The PDK used here is ASAP7 with modified .lib files: the timing, capacitance and power values were changed, while the .lef, .gds and wire RC files are unchanged. All results below are for the modified .lib, and differ from what the original PDK gives.

**src/rtl/fetch_unit.sv**
```systemverilog
// rtl/fetch_unit.sv - instruction fetch: PC, req/gnt/rvalid issue, prefetch FIFO, redirect flush.
// Optional misaligned-redirect trap enabled by defining FETCH_MISALIGN_TRAP_EN.
module fetch_unit #(
  parameter logic [31:0] RESET_PC        = 32'h0000_0000,
  parameter int          FIFO_DEPTH      = 2,
  parameter int          MAX_OUTSTANDING = 2
) (
  input  logic        clk,
  input  logic        reset,
  output logic        imem_req_o,
  output logic [31:0] imem_addr_o,
  input  logic        imem_gnt_i,
  input  logic        imem_rvalid_i,
  input  logic [31:0] imem_rdata_i,
  input  logic        ready_i,
  input  logic        pc_v_x,
  input  logic [31:0] pc_x,
  output logic        inst_v_o,
  output logic [31:0] inst_o,
  output logic [31:0] pc_o,
  output logic        fault_o,
  output logic [31:0] fault_pc_o
);
  localparam int PW = $clog2(FIFO_DEPTH);
  localparam int CW = $clog2(FIFO_DEPTH + 1);
  localparam int OW = $clog2(MAX_OUTSTANDING + 1);

  logic [31:0]   fetch_pc, resp_pc;
  logic [63:0]   fifo_mem [FIFO_DEPTH];
  logic [PW-1:0] rd_ptr, wr_ptr;
  logic [CW-1:0] fifo_count;
  logic [OW-1:0] live_cnt, drop_cnt;
  logic          reset_q, halted;
  logic          grant, pop, resp_live, resp_drop, resp_any;
  logic [31:0]   redirect_pc;

  // Credits: FIFO room covers every live request, and total in-flight is bounded.
  assign imem_req_o  = !reset && !reset_q && !pc_v_x && !halted
                       && (int'(live_cnt) + int'(fifo_count) < FIFO_DEPTH)
                       && (int'(live_cnt) + int'(drop_cnt) < MAX_OUTSTANDING);
  assign imem_addr_o = fetch_pc;
  assign grant       = imem_req_o && imem_gnt_i;
  assign inst_v_o    = (fifo_count != '0) && !pc_v_x;
  assign pop         = inst_v_o && ready_i;
  assign resp_drop   = imem_rvalid_i && (drop_cnt != '0);
  assign resp_live   = imem_rvalid_i && (drop_cnt == '0) && (live_cnt != '0);
  assign resp_any    = resp_drop || resp_live;
  assign redirect_pc = pc_x & ~32'h3;
  assign {pc_o, inst_o} = fifo_mem[rd_ptr];

  always_ff @(posedge clk) begin
    if (!reset && !pc_v_x && resp_live)
      fifo_mem[wr_ptr] <= {resp_pc, imem_rdata_i};
  end

  always_ff @(posedge clk) begin
    reset_q <= reset;
    if (reset) begin
      fetch_pc   <= RESET_PC;
      resp_pc    <= RESET_PC;
      rd_ptr     <= '0;
      wr_ptr     <= '0;
      fifo_count <= '0;
      live_cnt   <= '0;
      drop_cnt   <= '0;
`ifdef FETCH_MISALIGN_TRAP_EN
      halted     <= 1'b0;
      fault_o    <= 1'b0;
      fault_pc_o <= '0;
`endif
    end else if (pc_v_x) begin
      // Everything still in flight becomes wrong-path; the response in this cycle is already discarded.
      rd_ptr     <= '0;
      wr_ptr     <= '0;
      fifo_count <= '0;
      fetch_pc   <= redirect_pc;
      resp_pc    <= redirect_pc;
      live_cnt   <= '0;
      drop_cnt   <= drop_cnt + live_cnt - OW'(resp_any);
`ifdef FETCH_MISALIGN_TRAP_EN
      if (pc_x[1:0] != 2'b00) begin
        halted     <= 1'b1;
        fault_o    <= 1'b1;
        fault_pc_o <= pc_x;
      end
`endif
    end else begin
      if (grant)
        fetch_pc <= fetch_pc + 32'd4;
      if (resp_drop)
        drop_cnt <= drop_cnt - OW'(1);
      if (resp_live) begin
        wr_ptr  <= wr_ptr + PW'(1);
        resp_pc <= resp_pc + 32'd4;
      end
      if (pop)
        rd_ptr <= rd_ptr + PW'(1);
      live_cnt   <= live_cnt + OW'(grant) - OW'(resp_live);
      fifo_count <= fifo_count + CW'(resp_live) - CW'(pop);
    end
  end

`ifndef FETCH_MISALIGN_TRAP_EN
  assign halted     = 1'b0;
  assign fault_o    = 1'b0;
  assign fault_pc_o = '0;
`endif

  // A response with nothing outstanding is a memory protocol error; its data is ignored.
  always_ff @(posedge clk) begin
    if (!reset && imem_rvalid_i)
      assert (live_cnt != '0 || drop_cnt != '0);
  end
endmodule

```
**config.mk**
```make
export PLATFORM = asap7
export DESIGN_NAME = fetch_unit
export DESIGN_NICKNAME = d
export VERILOG_FILES = /design/src/rtl/fetch_unit.sv
export SDC_FILE = /design/constraint.sdc
export NUM_CORES = 1
export LEC_CHECK = 0
export BC_NLDM_LIB_FILES = /design/modified/asap7sc7p5t_AO_RVT_FF_nldm_211120.lib /design/modified/asap7sc7p5t_INVBUF_RVT_FF_nldm_220122.lib /design/modified/asap7sc7p5t_OA_RVT_FF_nldm_211120.lib /design/modified/asap7sc7p5t_SIMPLE_RVT_FF_nldm_211120.lib /design/modified/asap7sc7p5t_SEQ_RVT_FF_nldm_220123.lib
export BUFFER_PORTS_ARGS = -buffer_cell BUFx4_ASAP7_75t_R
export CAP_MARGIN = 5
export CORE_MARGIN = 1.5
export CORE_UTILIZATION = 49
export CORNER = BC
export CTS_CLUSTER_DIAMETER = 10
export CTS_CLUSTER_SIZE = 14
export DETAILED_ROUTE_END_ITERATION = 16
export GPL_ROUTABILITY_DRIVEN = 0
export GPL_TIMING_DRIVEN = 0
export PLACE_DENSITY = 0.74
export SLEW_MARGIN = 10
export SYNTH_ARGS = -nofsm -noshare
export SYNTH_HDL_FRONTEND = slang
export SYNTH_SLANG_ARGS = --single-unit
```
**constraint.sdc**
```tcl
# times in ps, capacitances in fF
create_clock -name clk -period 290 [get_ports clk]
set_clock_uncertainty 5 [all_clocks]
set_input_delay 14.5 -clock clk [delete_from_list [all_inputs] [get_ports clk]]
set_output_delay 14.5 -clock clk [all_outputs]
set_load 0.5 [all_outputs]
```
**asap7_excerpts/config.mk**
```make
# From asap7/config.mk (excerpt)
# The design's config.mk overrides what is set with ?=.
export DONT_USE_CELLS          = *x1p*_ASAP7* *xp*_ASAP7*
export DONT_USE_CELLS          += SDF* ICG*
export MIN_ROUTING_LAYER       ?= M2
export MIN_CLK_ROUTING_LAYER   ?= M4
export MAX_ROUTING_LAYER       ?= M7
```
**asap7_excerpts/tech.lef**
```lef
# From asap7/lef/asap7_tech_1x_201209.lef (excerpt)
LAYER M2
  TYPE ROUTING ;
  DIRECTION HORIZONTAL ;
  WIDTH 0.018 ;
  PITCH 0.045 0.036 ;
END M2
LAYER M3
  TYPE ROUTING ;
  DIRECTION VERTICAL ;
  PITCH 0.036 ;
  WIDTH 0.018 ;
END M3
LAYER M4
  TYPE ROUTING ;
  DIRECTION HORIZONTAL ;
  PITCH 0.048 ;
  WIDTH 0.024 ;
END M4
LAYER M5
  TYPE ROUTING ;
  DIRECTION VERTICAL ;
  PITCH 0.048 ;
  WIDTH 0.024 ;
END M5
LAYER M6
  TYPE ROUTING ;
  DIRECTION HORIZONTAL ;
  PITCH 0.064 ;
  WIDTH 0.032 ;
END M6
LAYER M7
  TYPE ROUTING ;
  DIRECTION VERTICAL ;
  PITCH 0.064 ;
  WIDTH 0.032 ;
  TYPE ROUTING ;
  DIRECTION VERTICAL ;
END M7
# From asap7/lef/asap7sc7p5t_28_R_1x_220121a.lef (excerpt)
SITE asap7sc7p5t
  CLASS CORE ;
  SIZE 0.054 BY 0.270 ;
END asap7sc7p5t
```
**asap7_excerpts/setRC.tcl**
```tcl
# From asap7/setRC.tcl (excerpt)
# Resistance in kohm and capacitance in fF, per um of wire. Final timing uses extracted values instead.
set_layer_rc -layer M2 -resistance 4.62311E-02 -capacitance 1.84542E-01
set_layer_rc -layer M3 -resistance 3.63251E-02 -capacitance 1.53955E-01
set_layer_rc -layer M4 -resistance 2.03083E-02 -capacitance 1.89434E-01
set_layer_rc -layer M5 -resistance 1.93005E-02 -capacitance 1.71593E-01
set_layer_rc -layer M6 -resistance 1.18619E-02 -capacitance 1.76146E-01
set_layer_rc -layer M7 -resistance 1.25311E-02 -capacitance 1.47030E-01
set_wire_rc -signal -resistance 3.23151E-02 -capacitance 1.73323E-01
set_wire_rc -clock -resistance 5.13971E-02 -capacitance 1.44549E-01
```
**asap7_excerpts/modified/cells.lib**
```liberty
/* Modified .lib (not the original ASAP7 values) */
/* Excerpt of the modified library that the flow read. It holds, for a selection of cell families,
   the type with the most total area after synthesis of run 1. It also covers part of the worst
   setup path after synthesis of run 1. Some of that path's arcs have their delay table, with only
   the index points near the path's slews and loads. Of an arc's conditions, only those that set its
   delay on the path are kept. The other tables are samples, cut to their first index points. All
   files have the units and conditions of the first. Everything else is left out. */
/* /design/modified/asap7sc7p5t_AO_RVT_FF_nldm_211120.lib (modified) */
library (asap7sc7p5t_AO_RVT_FF_nldm_211120) {
  delay_model : table_lookup;
  capacitive_load_unit (1,ff);
  leakage_power_unit : "1pW";
  time_unit : "1ps";
  voltage_unit : "1V";
  nom_voltage : 0.77;
  lu_table_template (delay_template_7x7_x1) {
    variable_1 : input_net_transition;
    variable_2 : total_output_net_capacitance;
  }
  cell (AO21x1_ASAP7_75t_R) {
    area : 0.08748;
    leakage_power () {
      value : 105.799;
    }
    pin (Y) {
      direction : output;
      function : "(A1 * A2) + (B)";
    }
    pin (A1) {
      direction : input;
      capacitance : 0.564207;
      rise_capacitance : 0.564207;
      fall_capacitance : 0.556553;
    }
    pin (A2) {
      direction : input;
      capacitance : 0.577097;
      rise_capacitance : 0.577097;
      fall_capacitance : 0.576941;
    }
    pin (B) {
      direction : input;
      capacitance : 0.577361;
      rise_capacitance : 0.570404;
      fall_capacitance : 0.577361;
    }
  }
  cell (AO32x2_ASAP7_75t_R) {
    area : 0.13122;
    pin (Y) {
      direction : output;
      function : "(A1 * A2 * A3) + (B1 * B2)";
      timing () {
        related_pin : "A3";
        timing_sense : positive_unate;
        timing_type : combinational;
        when : "(A1 * A2 * !B1 * !B2)";
        cell_rise (delay_template_7x7_x1) {
          index_1 ("5, 10");
          index_2 ("1.44, 2.88, 5.76");
          values ( \
            "13.0617, 14.8446, 17.8163", \
            "13.5174, 15.3054, 18.2715" \
          );
        }
      }
    }
    pin (A1) {
      direction : input;
      capacitance : 0.511349;
      rise_capacitance : 0.507156;
      fall_capacitance : 0.511349;
    }
    pin (A2) {
      direction : input;
      capacitance : 0.427285;
      rise_capacitance : 0.427285;
      fall_capacitance : 0.424534;
    }
    pin (A3) {
      direction : input;
      capacitance : 0.470666;
      rise_capacitance : 0.470666;
      fall_capacitance : 0.467371;
    }
    pin (B1) {
      direction : input;
      capacitance : 0.443497;
      rise_capacitance : 0.443497;
      fall_capacitance : 0.443353;
    }
    pin (B2) {
      direction : input;
      capacitance : 0.403704;
      rise_capacitance : 0.403704;
      fall_capacitance : 0.399361;
    }
  }
}
/* /design/modified/asap7sc7p5t_INVBUF_RVT_FF_nldm_220122.lib (modified) */
library (asap7sc7p5t_INVBUF_RVT_FF_nldm_211120) {
  lu_table_template (delay_template_7x7_x1) {
    variable_1 : input_net_transition;
    variable_2 : total_output_net_capacitance;
  }
  cell (BUFx2_ASAP7_75t_R) {
    area : 0.0729;
    leakage_power () {
      value : 64.3642;
    }
    pin (Y) {
      direction : output;
      function : "A";
    }
    pin (A) {
      direction : input;
      capacitance : 0.594353;
      rise_capacitance : 0.594353;
      fall_capacitance : 0.594007;
    }
  }
  cell (BUFx6f_ASAP7_75t_R) {
    area : 0.1458;
    pin (Y) {
      direction : output;
      function : "A";
      timing () {
        related_pin : "A";
        timing_sense : positive_unate;
        timing_type : combinational;
        cell_fall (delay_template_7x7_x1) {
          index_1 ("5, 10, 20");
          index_2 ("2.88, 5.76, 11.52, 23.04");
          values ( \
            "9.32968, 10.6344, 12.827, 16.7165", \
            "10.6921, 11.9873, 14.196, 18.0777", \
            "13.1525, 14.4678, 16.636, 20.5155" \
          );
        }
      }
    }
    pin (A) {
      direction : input;
      capacitance : 1.37315;
      rise_capacitance : 1.37315;
      fall_capacitance : 1.36951;
    }
  }
  cell (INVx1_ASAP7_75t_R) {
    area : 0.04374;
    leakage_power () {
      value : 32.6162;
    }
    pin (Y) {
      direction : output;
      function : "!A";
      timing () {
        related_pin : "A";
        timing_sense : negative_unate;
        timing_type : combinational;
        cell_rise (delay_template_7x7_x1) {
          index_1 ("5, 10, 20");
          index_2 ("0.72, 1.44, 2.88");
          values ( \
            "3.60364, 4.97388, 7.65702", \
            "4.62915, 6.14069, 8.81174", \
            "6.08044, 8.08822, 11.252" \
          );
        }
      }
    }
    pin (A) {
      direction : input;
      capacitance : 0.690553;
      rise_capacitance : 0.690515;
      fall_capacitance : 0.690553;
    }
  }
}
/* /design/modified/asap7sc7p5t_OA_RVT_FF_nldm_211120.lib (modified) */
library (asap7sc7p5t_OA_RVT_FF_nldm_211120) {
  lu_table_template (delay_template_7x7_x1) {
    variable_1 : input_net_transition;
    variable_2 : total_output_net_capacitance;
  }
  power_lut_template (power_template_7x7_x1) {
    variable_1 : input_transition_time;
    variable_2 : total_output_net_capacitance;
  }
  cell (OA21x2_ASAP7_75t_R) {
    area : 0.10206;
    leakage_power () {
      value : 94.7144;
    }
    pin (Y) {
      direction : output;
      function : "(A1 * B) + (A2 * B)";
      timing () {
        related_pin : "A1";
        timing_sense : positive_unate;
        timing_type : combinational;
        cell_rise (delay_template_7x7_x1) {
          index_1 ("5, 10");
          index_2 ("1.44, 2.88, 5.76");
          values ( \
            "11.5195, 13.3833, 16.5759", \
            "12.5959, 14.4601, 17.6502" \
          );
        }
      }
      internal_power () {
        related_pin : "B";
        when : "(!A1 * A2)";
        rise_power (power_template_7x7_x1) {
          index_1 ("5, 10, 20");
          index_2 ("1.44, 2.88, 5.76");
          values ( \
            "0.190146, 0.198946, 0.208751", \
            "0.184979, 0.193195, 0.203522", \
            "0.180814, 0.186693, 0.190315" \
          );
        }
      }
    }
    pin (A1) {
      direction : input;
      capacitance : 0.760579;
      rise_capacitance : 0.750448;
      fall_capacitance : 0.760579;
    }
    pin (A2) {
      direction : input;
      capacitance : 0.797643;
      rise_capacitance : 0.797643;
      fall_capacitance : 0.797558;
    }
    pin (B) {
      direction : input;
      capacitance : 0.782675;
      rise_capacitance : 0.782675;
      fall_capacitance : 0.77398;
    }
  }
}
/* /design/modified/asap7sc7p5t_SIMPLE_RVT_FF_nldm_211120.lib (modified) */
library (asap7sc7p5t_SIMPLE_RVT_FF_nldm_250407) {
  lu_table_template (delay_template_7x7) {
    variable_1 : input_net_transition;
    variable_2 : total_output_net_capacitance;
  }
  power_lut_template (power_template_7x7) {
    variable_1 : input_transition_time;
    variable_2 : total_output_net_capacitance;
  }
  cell (AND3x1_ASAP7_75t_R) {
    area : 0.08748;
    cell_leakage_power : 44.4928;
    leakage_power () {
      value : 44.4928;
    }
    pin (Y) {
      direction : output;
      function : "(A * B * C)";
      timing () {
        related_pin : "A";
        timing_sense : positive_unate;
        timing_type : combinational;
        cell_rise (delay_template_7x7) {
          index_1 ("5, 10, 20");
          index_2 ("0.72, 1.44");
          values ( \
            "8.33789, 9.69301", \
            "9.0026, 10.3502", \
            "10.3202, 11.6749" \
          );
        }
      }
    }
    pin (A) {
      direction : input;
      capacitance : 0.77092;
      rise_capacitance : 0.769858;
      fall_capacitance : 0.77092;
    }
    pin (B) {
      direction : input;
      capacitance : 0.722687;
      rise_capacitance : 0.722687;
      fall_capacitance : 0.709506;
    }
    pin (C) {
      direction : input;
      capacitance : 0.761592;
      rise_capacitance : 0.761592;
      fall_capacitance : 0.747504;
    }
  }
  cell (NAND2x1_ASAP7_75t_R) {
    area : 0.08748;
    cell_leakage_power : 81.7855;
    leakage_power () {
      value : 81.7855;
    }
    pin (Y) {
      direction : output;
      function : "(!A) + (!B)";
      timing () {
        related_pin : "B";
        timing_sense : negative_unate;
        timing_type : combinational;
        cell_rise (delay_template_7x7) {
          index_1 ("5, 10");
          index_2 ("0.72, 1.44");
          values ( \
            "4.98369, 6.64967", \
            "6.2431, 7.93311" \
          );
        }
      }
      internal_power () {
        related_pin : "B";
        rise_power (power_template_7x7) {
          index_1 ("5, 10, 20");
          index_2 ("0.72, 1.44");
          values ( \
            "0.367769, 0.40209", \
            "0.335427, 0.365204", \
            "0.323993, 0.341807" \
          );
        }
      }
    }
    pin (A) {
      direction : input;
      capacitance : 1.31636;
      rise_capacitance : 1.31636;
      fall_capacitance : 1.27528;
    }
    pin (B) {
      direction : input;
      capacitance : 1.31827;
      rise_capacitance : 1.31631;
      fall_capacitance : 1.31827;
    }
  }
  cell (NOR2x1_ASAP7_75t_R) {
    area : 0.08748;
    cell_leakage_power : 34.8634;
    leakage_power () {
      value : 34.8634;
    }
    pin (Y) {
      direction : output;
      function : "(!A * !B)";
      timing () {
        related_pin : "A";
        timing_sense : negative_unate;
        timing_type : combinational;
        cell_rise (delay_template_7x7) {
          index_1 ("5, 10");
          index_2 ("0.72, 1.44");
          values ( \
            "3.63815, 4.65107", \
            "4.29164, 5.33689" \
          );
        }
      }
    }
    pin (A) {
      direction : input;
      capacitance : 1.13302;
      rise_capacitance : 1.09486;
      fall_capacitance : 1.13302;
    }
    pin (B) {
      direction : input;
      capacitance : 1.14836;
      rise_capacitance : 1.14836;
      fall_capacitance : 1.14632;
    }
  }
  cell (OR3x1_ASAP7_75t_R) {
    area : 0.08748;
    cell_leakage_power : 58.9734;
    leakage_power () {
      value : 58.9734;
    }
    pin (Y) {
      direction : output;
      function : "(A) + (B) + (C)";
    }
    pin (A) {
      direction : input;
      capacitance : 0.581789;
      rise_capacitance : 0.581789;
      fall_capacitance : 0.580696;
    }
    pin (B) {
      direction : input;
      capacitance : 0.545736;
      rise_capacitance : 0.535299;
      fall_capacitance : 0.545736;
    }
    pin (C) {
      direction : input;
      capacitance : 0.575179;
      rise_capacitance : 0.563515;
      fall_capacitance : 0.575179;
    }
  }
  cell (OR4x1_ASAP7_75t_R) {
    area : 0.10206;
    pin (Y) {
      direction : output;
      function : "(A) + (B) + (C) + (D)";
      timing () {
        related_pin : "C";
        timing_sense : positive_unate;
        timing_type : combinational;
        cell_fall (delay_template_7x7) {
          index_1 ("5, 10");
          index_2 ("1.44, 2.88");
          values ( \
            "15.8992, 18.5807", \
            "16.4009, 19.0854" \
          );
        }
      }
    }
    pin (A) {
      direction : input;
      capacitance : 0.584668;
      rise_capacitance : 0.584668;
      fall_capacitance : 0.583288;
    }
    pin (B) {
      direction : input;
      capacitance : 0.546144;
      rise_capacitance : 0.535908;
      fall_capacitance : 0.546144;
    }
    pin (C) {
      direction : input;
      capacitance : 0.544977;
      rise_capacitance : 0.533703;
      fall_capacitance : 0.544977;
    }
    pin (D) {
      direction : input;
      capacitance : 0.561094;
      rise_capacitance : 0.548836;
      fall_capacitance : 0.561094;
    }
  }
  cell (OR4x2_ASAP7_75t_R) {
    area : 0.11664;
    pin (Y) {
      direction : output;
      function : "(A) + (B) + (C) + (D)";
      timing () {
        related_pin : "A";
        timing_sense : positive_unate;
        timing_type : combinational;
        cell_fall (delay_template_7x7) {
          index_1 ("5, 10");
          index_2 ("1.44, 2.88, 5.76");
          values ( \
            "15.9098, 17.7806, 20.771", \
            "16.4996, 18.3676, 21.3566" \
          );
        }
      }
    }
    pin (A) {
      direction : input;
      capacitance : 0.584688;
      rise_capacitance : 0.584688;
      fall_capacitance : 0.583666;
    }
    pin (B) {
      direction : input;
      capacitance : 0.546433;
      rise_capacitance : 0.536023;
      fall_capacitance : 0.546433;
    }
    pin (C) {
      direction : input;
      capacitance : 0.544398;
      rise_capacitance : 0.533543;
      fall_capacitance : 0.544398;
    }
    pin (D) {
      direction : input;
      capacitance : 0.560446;
      rise_capacitance : 0.548252;
      fall_capacitance : 0.560446;
    }
  }
  cell (OR5x1_ASAP7_75t_R) {
    area : 0.11664;
    pin (Y) {
      direction : output;
      function : "(A) + (B) + (C) + (D) + (E)";
      timing () {
        related_pin : "C";
        timing_sense : positive_unate;
        timing_type : combinational;
        cell_fall (delay_template_7x7) {
          index_1 ("10, 20, 40, 80");
          index_2 ("0.72, 1.44");
          values ( \
            "17.4873, 19.2989", \
            "18.5102, 20.3203", \
            "20.3721, 22.2131", \
            "23.1828, 25.0666" \
          );
        }
      }
    }
    pin (A) {
      direction : input;
      capacitance : 0.504933;
      rise_capacitance : 0.504933;
      fall_capacitance : 0.503238;
    }
    pin (B) {
      direction : input;
      capacitance : 0.465005;
      rise_capacitance : 0.454865;
      fall_capacitance : 0.465005;
    }
    pin (C) {
      direction : input;
      capacitance : 0.463222;
      rise_capacitance : 0.452589;
      fall_capacitance : 0.463222;
    }
    pin (D) {
      direction : input;
      capacitance : 0.463583;
      rise_capacitance : 0.452124;
      fall_capacitance : 0.463583;
    }
    pin (E) {
      direction : input;
      capacitance : 0.499868;
      rise_capacitance : 0.487679;
      fall_capacitance : 0.499868;
    }
  }
  cell (TIELOx1_ASAP7_75t_R) {
    area : 0.04374;
    cell_leakage_power : 1.33714;
    leakage_power () {
      value : 1.33714;
    }
    pin (L) {
      direction : output;
      function : "0";
    }
  }
  cell (XNOR2x2_ASAP7_75t_R) {
    area : 0.16038;
    cell_leakage_power : 145.103;
    leakage_power () {
      value : 145.103;
    }
    pin (Y) {
      direction : output;
      function : "(A * B) + (!A * !B)";
      timing () {
        related_pin : "A";
        timing_sense : non_unate;
        timing_type : combinational;
        cell_rise (delay_template_7x7) {
          index_1 ("5, 10");
          index_2 ("1.44, 2.88, 5.76");
          values ( \
            "16.3809, 18.1721, 21.3881", \
            "17.2937, 19.0892, 22.3019" \
          );
        }
      }
    }
    pin (A) {
      direction : input;
      capacitance : 1.13635;
      rise_capacitance : 1.12962;
      fall_capacitance : 1.13635;
    }
    pin (B) {
      direction : input;
      capacitance : 1.06506;
      rise_capacitance : 1.06506;
      fall_capacitance : 0.964128;
    }
  }
}
/* /design/modified/asap7sc7p5t_SEQ_RVT_FF_nldm_220123.lib (modified) */
library (asap7sc7p5t_SEQ_RVT_FF_nldm_220123) {
  lu_table_template (delay_template_7x7) {
    variable_1 : input_net_transition;
    variable_2 : total_output_net_capacitance;
  }
  power_lut_template (passive_power_template_7x1) {
    variable_1 : input_transition_time;
  }
  cell (DFFHQNx1_ASAP7_75t_R) {
    area : 0.2916;
    leakage_power () {
      value : 141.656;
    }
    pin (QN) {
      direction : output;
      function : "IQN";
      timing () {
        related_pin : "CLK";
        timing_sense : non_unate;
        timing_type : rising_edge;
        cell_fall (delay_template_7x7) {
          index_1 ("5, 10");
          index_2 ("2.88, 5.76");
          values ( \
            "33.6681, 40.8447", \
            "34.907, 42.0827" \
          );
        }
      }
    }
    pin (CLK) {
      direction : input;
      capacitance : 0.668173;
      rise_capacitance : 0.662335;
      fall_capacitance : 0.668173;
      internal_power () {
        when : "(!D * !QN)";
        fall_power (passive_power_template_7x1) {
          index_1 ("5, 10, 20");
          values ( \
            "1.02191, 1.01366, 1.00632" \
          );
        }
      }
    }
    pin (D) {
      direction : input;
      capacitance : 0.795328;
      rise_capacitance : 0.795328;
      fall_capacitance : 0.792648;
    }
    ff (IQN,IQNN) {
      clocked_on : "CLK";
      next_state : "!D";
    }
  }
}
```
Results with the modified .lib:
; ---- Cells and area after synthesis of run 1, for the excerpt's cell types
[synth_cell_usage]
columns = lib_cell, n, total_area_um2
row1 = DFFHQNx1, 194, 56.570
row2 = OA21x2, 135, 13.778
row3 = NAND2x1, 140, 12.247
row4 = BUFx2, 110, 8.019
row5 = AO21x1, 86, 7.523
row6 = AND3x1, 68, 5.949
row7 = INVx1, 114, 4.986
row8 = NOR2x1, 57, 4.986
row9 = OR3x1, 34, 2.974
row10 = OR4x1, 27, 2.756
row11 = XNOR2x2, 14, 2.245
row12 = OR5x1, 14, 1.633
row13 = BUFx6f, 5, 0.729
row14 = AO32x2, 2, 0.262
row15 = OR4x2, 1, 0.117
row16 = TIELOx1, 1, 0.044
row17 = types not in the excerpt (22), 191, 21.957
row18 = all cells, 1193, 146.777

; ---- Worst setup path after synthesis of run 1, arc by arc
; Ideal clock, no wire load.
[synth_launch]
kind = flip-flop to flip-flop
launch_clk_at_ps = 0.0
[synth_arcs]
columns = lib_cell, pins, edge_in_out, input_slew_ps, fanout, output_load_fF, cell_delay_ps
row1 = DFFHQNx1, CLK -> QN, rise -> fall, 0.0, 7, 4.85, 37.3
row2 = OR5x1, C -> Y, fall -> fall, 27.5, 1, 1.37, 20.9
row3 = BUFx6f, A -> Y, fall -> fall, 8.6, 9, 5.52, 11.5
row4 = OR4x2, A -> Y, fall -> fall, 6.5, 5, 3.50, 18.6
row5 = BUFx6f, A -> Y, fall -> fall, 10.0, 10, 7.09, 12.5
row6 = OR4x1, C -> Y, fall -> fall, 7.6, 2, 1.74, 16.7
row7 = NAND2x1, B -> Y, fall -> rise, 8.6, 1, 0.47, 5.3
row8 = AO32x2, A3 -> Y, rise -> rise, 9.3, 1, 0.80, 12.7
[synth_path_end]
arrival_time_ps = 135.5
required_ps = 272.9
slack_ps = 137.4

Results with the modified .lib:
==> metrics.cfg, run 1 <==
[worst_setup_path]
end_kind = primary output
path_max_fanout = 10
critPathLaunchType = flop
r2r_slack_ps = 122
timing.rr.start = imem_addr_o[2]$_SDFFE_PP0P_
rr_endpoint = imem_addr_o[17]$_SDFFE_PP0P_
crit_type = flop to primary output
arrival_ps = 182
endpoint = pc_o[22]
required_ps = 271
r2r.worst_path.cells = 9

[placed_design]
placed_cells = 1514
dp_hpwl_um = 2630
io_buffers = 159
placed_cell_area_sq_um = 168

[cells_and_area]
final_cell_mix = BUFx2, DFFHQNx1, BUFx4, NAND2x1, OA21x2
fin_area_sq_um = 194
utilization_pct = 66.0
synthToLayoutAreaGrowth_pct = 32.2
final_nets = 1739
antennaDiodeCount = 0
layout_commonest_cell = BUFx2
nFillCells = 1554
drive_gt1_share_pct = 46.8
fin_cells = 1808

[timing]
finalSetupViolCount = 0
fmax_mhz = 4970
finalCritPeriodShare_pct = 69.4
fin_tns_setup_ps = 0
period_needed_ps = 201
max_slew_margin_pct = 85.6
drv_slew = 0
tightest_slew_ps = 46.2
rsz0062_at_grt = no
finalHoldViolCount = 0
whs_ps = 1.23

[drt]
via_per_inst = 6.90
drc = 0
post_drt_wl_per_cell_um = 2.05
drtIter0Drc = 268
antenna_left = 0
vias = 12500
first_pass_iters = 4
wirelength_um = 3710

[global_route]
grt_max_degree = 19
grt-ovfl-total = 0
grt_pass1_wl_um = 5700
grt_pass1_vias = 11400
grt.total_usage_pct = 10.6

[synthesis]
ys_warn_count = 1
seq_area_frac_synth_pct = 38.5
ys_types = 38
synth_cells = 1193
synth.cell_area_sq_um = 147
syn_avg_cell_area_sq_um = 0.123
synth.ff_latch_count = 194

[clock_tree]
clkTransAtPathRegs_ps = 15
cts_buffer_depth = 2
cts_tree = done
cts-resized-gates = 0
numCtsBuffers = 17
cts_num_sinks = 194
cts_max_level = 4
cts-root-buf = BUFx4
insertion_delay_ps = 52

[floorplan]
die-area_sq_um = 412
die_h_um = 20.3
boundaryPins = 201
core_area_sq_um = 294
num_rows = 63
die_width_um = 20.3
initial_core_util_pct = 49.9

[job]
max_cap_violations = 0

[power_and_ir_drop]
p_per_area_mw_per_mm2 = 16400
ir_worst_vdd_mv = 6.72
p_leak_uw = 0.120

[run_status]
status = complete, no violations

[hold_path]
hold_path_class = input port to flop

[what timing repair did]
action,in CTS,in global routing
setup endpoints to repair,0,0
endpoints found under the hold margin,131,15
hold buffers,247,15
setup buffers,0,0
[cells by family after synthesis]
kind of cell / after synthesis / share of synthesized area [%]
buffers and inverters: 251 / 10.7
AND/OR/NAND/NOR: 386 / 24.0
flip-flops: 194 / 38.5
AO/OA/AOI/OAI: 346 / 25.1
other: 1 / 0.0298
XOR/XNOR: 15 / 1.64
[worst max-delay path, cell delays in order (launching register included)]
cell and delay, ps:
DFFHQNx1 30, BUFx2 17, BUFx2 23, BUFx2 24
OA21x2 15, BUFx4 13
[how the worst min path moves through the flow]
stage,start,to,slack [ps],depth (start not counted)
global placement,reset,reset_q$_DFF_P_,16,1
floorplan,reset,reset_q$_DFF_P_,2,0
finish,imem_rdata_i[23],fifo_mem[1][23]$_DFFE_PP_,1,6
global route,imem_rdata_i[4],fifo_mem[1][4]$_DFFE_PP_,-0.01,6
CTS,pc_x[30],resp_pc[30]$_SDFFE_PP0P_,0.01,5
detailed placement,reset,reset_q$_DFF_P_,16,1
[layout make-up]
type | count | area, sq um | share of cell area [%]
buffer | 137 | 10.7 | 5.53
multi-input combinational | 747 | 74.4 | 38.4
sequential | 194 | 56.6 | 29.2
inverter | 114 | 4.99 | 2.57
timing repair buffer | 421 | 35.3 | 18.2
clock inverter | 15 | 3.34 | 1.72
tie | 37 | 1.62 | 0.834
tap | 126 | 3.67 | 1.89
clock buffer | 17 | 3.37 | 1.74
[metrics by stage]
step | total power [uW] | setup slack, ps
2_1_floorplan | 2020 | 137
3_3_place_gp | 2210 | 127
3_5_place_dp | 2210 | 127
4_1_cts | 3190 | 90.6
5_1_grt | 3250 | 83.2
6_report | 3190 | 88.8
[report_power, final]
| part | switching, uW | internal, uW |
|---|---|---|
| combinational | 209 | 406 |
| clock | 514 | 409 |
| sequential | 73.7 | 1580 |
[sequential cells by signal, summed over array words and instances (netlist names), named ones only]
name	cells
drop_cnt	2
fifo_count	2
fifo_mem	124
imem_addr_o	30
live_cnt	2
rd_ptr	1
reset_q	1
resp_pc	30
wr_ptr	1
[cell usage after synthesis]
library cell	instances	area share, %
OR3x2	1	0.070
AND5x1	3	0.24
OA31x2	4	0.60
BUFx2	110	5.5
BUFx6f	5	0.50
OAI21x1	23	1.8
OR4x2	1	0.079
AO31x2	1	0.16
XNOR2x2	14	1.5
AND4x1	5	0.35
NOR3x1	2	0.22
NOR2x1	57	3.4
AO21x1	86	5.1
INVx1	114	3.4
TIELOx1	1	0.030
OAI22x1	2	0.20
OR2x2	11	0.66
DFFHQNx1	194	39
OR4x1	27	1.9
AND2x2	19	1.1
AND2x4	1	0.099
XOR2x2	1	0.11
BUFx4f	2	0.16
AO32x1	32	2.5
NAND2x1	140	8.3
NAND3x1	2	0.22
NAND2x2	1	0.099
AOI21x1	43	3.4
OR3x1	34	2.0
AO22x1	3	0.27
AO32x2	2	0.18
AND3x1	68	4.1
OA21x2	135	9.4
AO221x1	5	0.50
BUFx3	20	1.2
AOI211x1	3	0.36
OA211x2	7	0.56
OR5x1	14	1.1
[routing by layer]
layer	wire, um	track usage (%)	vias to the layer above	part of all wire [%]
M7	0	0	-	0
M6	0	0	0	0
M5	97	1.93	0	2.6
M4	436	3.28	119	12
M3	1800	22.0	835	49
M2	1370	24.0	6609	37
M1	-	-	4921	-
Power figures use the tool's default switching activity.
==> run 2: changes to the inputs <==
- ABC_AREA: not set -> 1
- PLACE_DENSITY: 0.74 -> 0.73
- clock period: 290 -> 200 ps (I/O delays scaled with it)
Results with the modified .lib:
==> run 2 against run 1 <==
Compared with the run above:
- die area rose by 9.2%
- synthesized cell count is 17% higher
- sequential cell count is the same
- sequential power rose by 35%
- global-route usage increased by 0.18 points
- design area is 11% higher
- worst setup slack got worse by 77 ps
- first-iteration DRC count fell by 38%
- clock-buffer cell count did not move
- via count increased by 6.7%
- critical path type unchanged
- largest cell class unchanged
- largest power group unchanged
==> metrics.cfg, run 2 <==
[placed_design]
placed_cells = 1722  ; +14%
post-place-ws_ps = 53.2  ; -73.5 ps
dp_hpwl_um = 2900  ; +10%
io_buffers = 160  ; +0.63%

[cells_and_area]
largest-register = fifo_mem
antennaDiodeCount = 0  ; unchanged
drive_gt1_share_pct = 43.2  ; -3.5 points
final_nets = 2004  ; +15%
layout_commonest_cell = BUFx2
synthToLayoutAreaGrowth_pct = 32.6
largest_register_ffs = 124  ; unchanged
final_cell_mix = BUFx2, NOR2x1, DFFHQNx1, INVx1, BUFx4
fin_cells = 2081  ; +15%

[clock_tree]
cts_max_level = 4  ; unchanged
clkTransAtPathRegs_ps = 13  ; -2 ps
insertion_delay_ps = 52  ; about the same
postCtsSetupBuffers = 0  ; unchanged
numCtsBuffers = 17  ; unchanged
cts_num_sinks = 194  ; unchanged
cts-root-buf = BUFx4
cts_buffer_depth = 2  ; unchanged
cts_tree = done

[synthesis]
synth_cells = 1392  ; +17%
synth.ff_latch_count = 194  ; unchanged
synth.cell_area_sq_um = 163  ; +11%
synthTopCellsByCount = NOR2x1, DFFHQNx1, INVx1
seq_area_frac_synth_pct = 34.8  ; -3.8 points
synth.area.top_cells = DFFHQNx1, NOR2x1, AOI21x1, AO21x1, AND2x2
async_flop_share_pct = 0  ; unchanged
ys_types = 32  ; -16%
syn_avg_cell_area_sq_um = 0.117  ; -5.0%
yosys.area.top_type_share_pct = 34.8  ; -3.8 points
yosys.area.top_type = DFFHQNx1
ys_warn_count = 1  ; unchanged
synth.most_common_cell = NOR2x1
synth_ff_type = DFFHQNx1

[floorplan]
die-area_sq_um = 450  ; +9.2%
die_h_um = 21.2  ; +4.5%
boundaryPins = 201  ; unchanged
die_width_um = 21.2  ; +4.5%
num_rows = 67  ; +6.3%
core_area_sq_um = 329  ; +12%
initial_core_util_pct = 49.4  ; -0.53 points

[worst_setup_path]
end_kind = primary output
crit_type = flop to primary output
path_max_fanout = 10  ; unchanged
crit_chain = BUFx2, BUFx2, BUFx2, AO21x1, BUFx4
timing.rr.start = drop_cnt[0]$_SDFFE_PP0P_
crit_top_cell = BUFx2
required_ps = 185  ; -86 ps
crit_slowest_cell = DFFHQNx1
arrival_ps = 173  ; -8 ps
critPathLaunchType = flop
slowest_delay_ps = 30  ; about the same

[timing]
whs_ps = 2.26  ; +1.04 ps
finalSetupViolCount = 0  ; unchanged
max_slew_margin_pct = 87.0  ; +1.5 points
tightest_slew_ps = 41.5  ; -4.67 ps
period_needed_ps = 188
finalCritPeriodShare_pct = 94.1
worst_slack_ps = 11.8  ; -77.0 ps
finalHoldViolCount = 0  ; unchanged
drv_slew = 0  ; unchanged
rsz0062_at_grt = no
fin_tns_setup_ps = 0  ; unchanged
fmax_mhz = 5310

[drt]
antenna_left = 0  ; unchanged
post_drt_wl_per_cell_um = 1.94  ; -5.5%
first_pass_iters = 4  ; unchanged
vias = 13300  ; +6.7%
via_per_inst = 6.40  ; -7.3%
drtIter0Drc = 165  ; -38%
wirelength_um = 4030  ; +8.8%
drc = 0  ; unchanged

[hold_path]
hold_path_class = input port to flop
hold_start = ready_i

[power_and_ir_drop]
power.clock.fraction_pct = 31.7  ; +2.8 points
p_leak_uw = 0.131  ; +9.0%
ir_worst_vdd_mv = 8.61  ; +28%
combPwrFrac_pct = 16.0  ; -3.3 points
p_sw_share_pct = 25.5  ; +0.48 points
intPower_uw = 3160  ; +32%
total_power_uw = 4240  ; +33%
p_switching_uw = 1080  ; +35%
p_per_area_mw_per_mm2 = 19700  ; +20%
pwr-share-seq_pct = 52.2  ; +0.4 points

[run_status]
status = complete, no violations

[global_route]
grt.total_usage_pct = 10.7  ; +0.18 points
grt_pass1_wl_um = 6350  ; +11%
grt_max_degree = 19  ; unchanged
grt-ovfl-total = 0  ; unchanged
grt_pass1_vias = 12800  ; +12%

[job]
max_cap_violations = 0  ; unchanged

[run 2: path summary, 6_finish.rpt]
kind                                        to  slack (ps)  cells past startpoint
hold / removal             rd_ptr$_SDFFE_PP0P_           2                      6
setup / recovery                     inst_o[6]          12                      5
hold reg to reg      fifo_mem[0][49]$_DFFE_PP_          27                      2
setup reg to reg  imem_addr_o[23]$_SDFFE_PP0P_          41                      9
[run 2: what timing repair did]
item / in CTS / in global routing
hold buffers: 327 / 0
gates resized for setup: 0 / 0
endpoints found under the setup margin: 0 / 0
hold endpoints to repair: 135 / 0
[run 2: final cells by class]
class	count	area [sq um]
Fill cell	1721	114
Multi-Input combinational cell	903	87.6
Sequential cell	194	56.6
Timing Repair Buffer	487	40.2
Buffer	106	10.1
Inverter	188	8.33
Clock inverter	15	3.99
Tap cell	134	3.91
Clock buffer	17	3.37
Tie cell	37	1.62
[run 2: logic make-up (layout without fill, tap and decap cells)]
logic type | count (synthesis) | after routing | synth area share (%)
and+or+nand+nor | 544 | 544 | 30.2
AOI/OAI and AO/OA | 345 | 345 | 22.3
buffers and inverters | 294 | 813 | 11.3
DFF | 194 | 194 | 34.8
xor gates and xnor gates | 14 | 14 | 1.38
other | 1 | 37 | 0.0269
[run 2: routing by layer]
| layer | share of wire, % | wire length (um) | global-route usage [%] |
|---|---|---|---|
| M3 | 49 | 2000 | 22.5 |
| M2 | 37 | 1480 | 24.1 |
| M4 | 11 | 424 | 2.93 |
| M7 | 0 | 0 | 0 |
| M6 | 0 | 0 | 0 |
| M5 | 3.2 | 130 | 2.59 |
[run 2: critical path: cells and delay by family, from the launching register on]
| kind | cells | cell delay [ps] |
|---|---|---|
| buf+inv | 4 | 75 |
| flops | 1 | 30 |
| compound gates | 1 | 11 |
[run 2: power groups by stage]
stage	clock (uW)	sequential (uW)	combinational, uW
after floorplan	0	2280	371
after global placement	0	2280	535
after detailed placement	0	2280	538
after CTS	1350	2220	675
after global routing	1390	2220	711
final	1350	2220	679
[run 2: stage by stage]
stage	utilization, %	instance area (sq um)
final	65.5	216
after global routing	65.5	216
after CTS	65.5	216
after detailed placement	56.0	184
after global placement	56.0	184
after floorplan	-	164
==> run 3: changes to the inputs <==
- CORE_MARGIN: 1.5 -> 0.75
Results with the modified .lib:
==> run 3 against run 2 <==
Compared with the run above:
- sequential share of layout area about the same
- first-iteration DRC count up 56%
- die area down 14%
- sequential cell count unchanged
- critical endpoint is now pc_o[23]
- hold slack better by 0.79 ps
- clock-buffer cell count is the same
- largest power group unchanged
==> metrics.cfg, run 3 (synthesized netlist as in run 2, its figures left out) <==
[run_status]
status = complete, no violations

[cells_and_area]
final_cell_mix = BUFx2, NOR2x1, DFFHQNx1, INVx1, BUFx4
synthToLayoutAreaGrowth_pct = 32.4
largest_register_ffs = 124  ; unchanged
largest-register = fifo_mem
final_nets = 2008  ; +0.20%
antennaDiodeCount = 0  ; unchanged
drive_gt1_share_pct = 43.3  ; +0.065 points
layout_commonest_cell = BUFx2

[worst_setup_path]
crit_family = buffers and inverters
required_ps = 185  ; about the same
slowest_delay_ps = 29  ; about the same
r2r.worst_path.cells = 9  ; unchanged
arrival_ps = 174  ; about the same
crit_top_cell = BUFx2
timing.rr.start = drop_cnt[0]$_SDFFE_PP0P_
rr_endpoint = fifo_mem[1][5]$_DFFE_PP_
crit_chain = BUFx2, BUFx2, BUFx2, AO21x1, BUFx4
r2r_slack_ps = 35  ; -5 ps
path_max_fanout = 10  ; unchanged
crit_buf_inv = 4  ; unchanged
crit_type = flop to primary output
crit_slowest_cell = DFFHQNx1
end_kind = primary output
critPathLaunchType = flop

[timing]
fin_tns_setup_ps = 0  ; unchanged
whs_ps = 3.06  ; +0.794 ps
tightest_slew_ps = 41.7  ; +0.182 ps
rsz0062_at_grt = no
finalCritPeriodShare_pct = 94.3  ; +0.21 points
fmax_mhz = 5300  ; -0.23%
period_needed_ps = 189  ; +0.426 ps
max_slew_margin_pct = 87.0  ; about the same
finalHoldViolCount = 0  ; unchanged
finalSetupViolCount = 0  ; unchanged
worst_slack_ps = 11.3  ; -0.426 ps
drv_slew = 0  ; unchanged

[clock_tree]
insertion_delay_ps = 53  ; about the same
cts-root-buf = BUFx4
clkTransAtPathRegs_ps = 18  ; +5 ps
cts_tree = done
cts_buffer_depth = 2  ; unchanged
cts-resized-gates = 0  ; unchanged
numCtsBuffers = 17  ; unchanged
cts_num_sinks = 194  ; unchanged
cts_max_level = 4  ; unchanged

[hold_path]
hold_start = pc_x[12]
hold_path_class = input port to flop
min_to = imem_addr_o[12]$_SDFFE_PP0P_
holdPathStages = 7  ; +1

[global_route]
grt_max_degree = 19  ; unchanged
grt_pass1_wl_um = 6170  ; -2.9%
grt.total_usage_pct = 12.3  ; +1.6 points
grt-ovfl-total = 0  ; unchanged
grt_pass1_vias = 12800  ; +0.38%

[drt]
antenna_left = 0  ; unchanged
m3_length_um = 1970  ; -1.3%
first_pass_iters = 3  ; -1
post_drt_wl_per_cell_um = 1.88  ; -3.2%
via_per_inst = 6.43  ; +0.39%
wl_m2_um = 1410  ; -4.9%
route.m4.wl_um = 428  ; +0.94%
vias = 13400  ; +0.59%
drtIter0Drc = 258  ; +56%
dr.max_layer_used = M5
wirelength_um = 3910  ; -3.0%
drc = 0  ; unchanged

[power_and_ir_drop]
p_per_area_mw_per_mm2 = 19700  ; +0.13%
ir_worst_vdd_mv = 9.66  ; +12%
p_leak_uw = 0.131  ; +0.15%

[job]
max_cap_violations = 0  ; unchanged

[placed_design]
io_buffers = 160  ; unchanged
dp_hpwl_um = 2730  ; -6.0%
post-place-ws_ps = 53.3  ; +0.0802 ps

[floorplan]
initial_core_util_pct = 49.4  ; unchanged
core_area_sq_um = 329  ; unchanged
boundaryPins = 201  ; unchanged
die-area_sq_um = 389  ; -14%
num_rows = 67  ; unchanged
die_h_um = 19.7  ; -7.1%
die_width_um = 19.7  ; -7.1%

run 3: cell types whose count changed in the layout (fill, tap and decap cells not counted):
cell          delta
BUFx2            +4
INVx3            -1
CKINVDCx5p33     -4
CKINVDCx8        +4
INVx2            +1
CKINVDCx6p67     -2
INVx1            +1
INVx5            +1
run 3: layout make-up:
| class | count | area [sq um] |
|---|---|---|
| inverter | 188 | 8.33 |
| tap | 134 | 3.91 |
| sequential | 194 | 56.6 |
| clock inverter | 15 | 3.43 |
| timing repair buffer | 491 | 40.5 |
| clock buffer | 17 | 3.37 |
| fill | 1727 | 114 |
| tie | 37 | 1.62 |
| buffer | 106 | 10.1 |
| multi-input combinational | 903 | 87.6 |
run 3: what timing repair did:
action                                 in CTS  in global routing
setup buffers                               0                  0
endpoints found under the hold margin     135                  0
hold buffers                              331                  0
run 3: worst max path at each step:
stage | from | endpoint | slack, ps | cells past startpoint
final | flop | pc_o[23] | 11 | 5
after global routing | flop | inst_o[10] | 3 | 5
after CTS | flop | pc_o[21] | 9 | 5
after detailed placement | drop_cnt[0]$_SDFFE_PP0P_ | fifo_mem[1][61]$_DFFE_PP_ | 53 | 7
after global placement | drop_cnt[0]$_SDFFE_PP0P_ | fifo_mem[1][62]$_DFFE_PP_ | 55 | 7
after floorplan | drop_cnt[0]$_SDFFE_PP0P_ | resp_pc[22]$_SDFFE_PP0P_ | 68 | 9
run 3: tightest hold or removal path, stage by stage:
cell and delay [ps]:
BUFx2 9, BUFx4 13, BUFx2 10, NAND2x1 5, BUFx2 11, AOI21x1 4, BUFx2 10
run 3: power by group:
part / internal (uW) / switching [uW] / leakage [uW]
registers: 2170 / 47.1 / 0.0275
logic: 400 / 280 / 0.0996
clock network: 592 / 753 / 0.00392
run 3: per-stage QoR:
| step | total power [uW] | cell area [sq um] | cells | utilization, % |
|---|---|---|---|---|
| final | 4240 | 215 | 2085 | 65.4 |
| after global routing | 4320 | 215 | 2085 | 65.4 |
| after CTS | 4240 | 215 | 2085 | 65.4 |
| after detailed placement | 2820 | 184 | 1722 | 56.0 |
| after global placement | 2820 | 184 | 1722 | 56.0 |
| after floorplan | 2650 | 164 | 1428 | - |
run 3: per-layer routing:
layer	global-route usage (%)	up-vias
M2	27.9	6986
M1	-	5471
M4	2.45	120
M5	2.54	0
M6	0	0
M7	0	-
M3	26.6	825
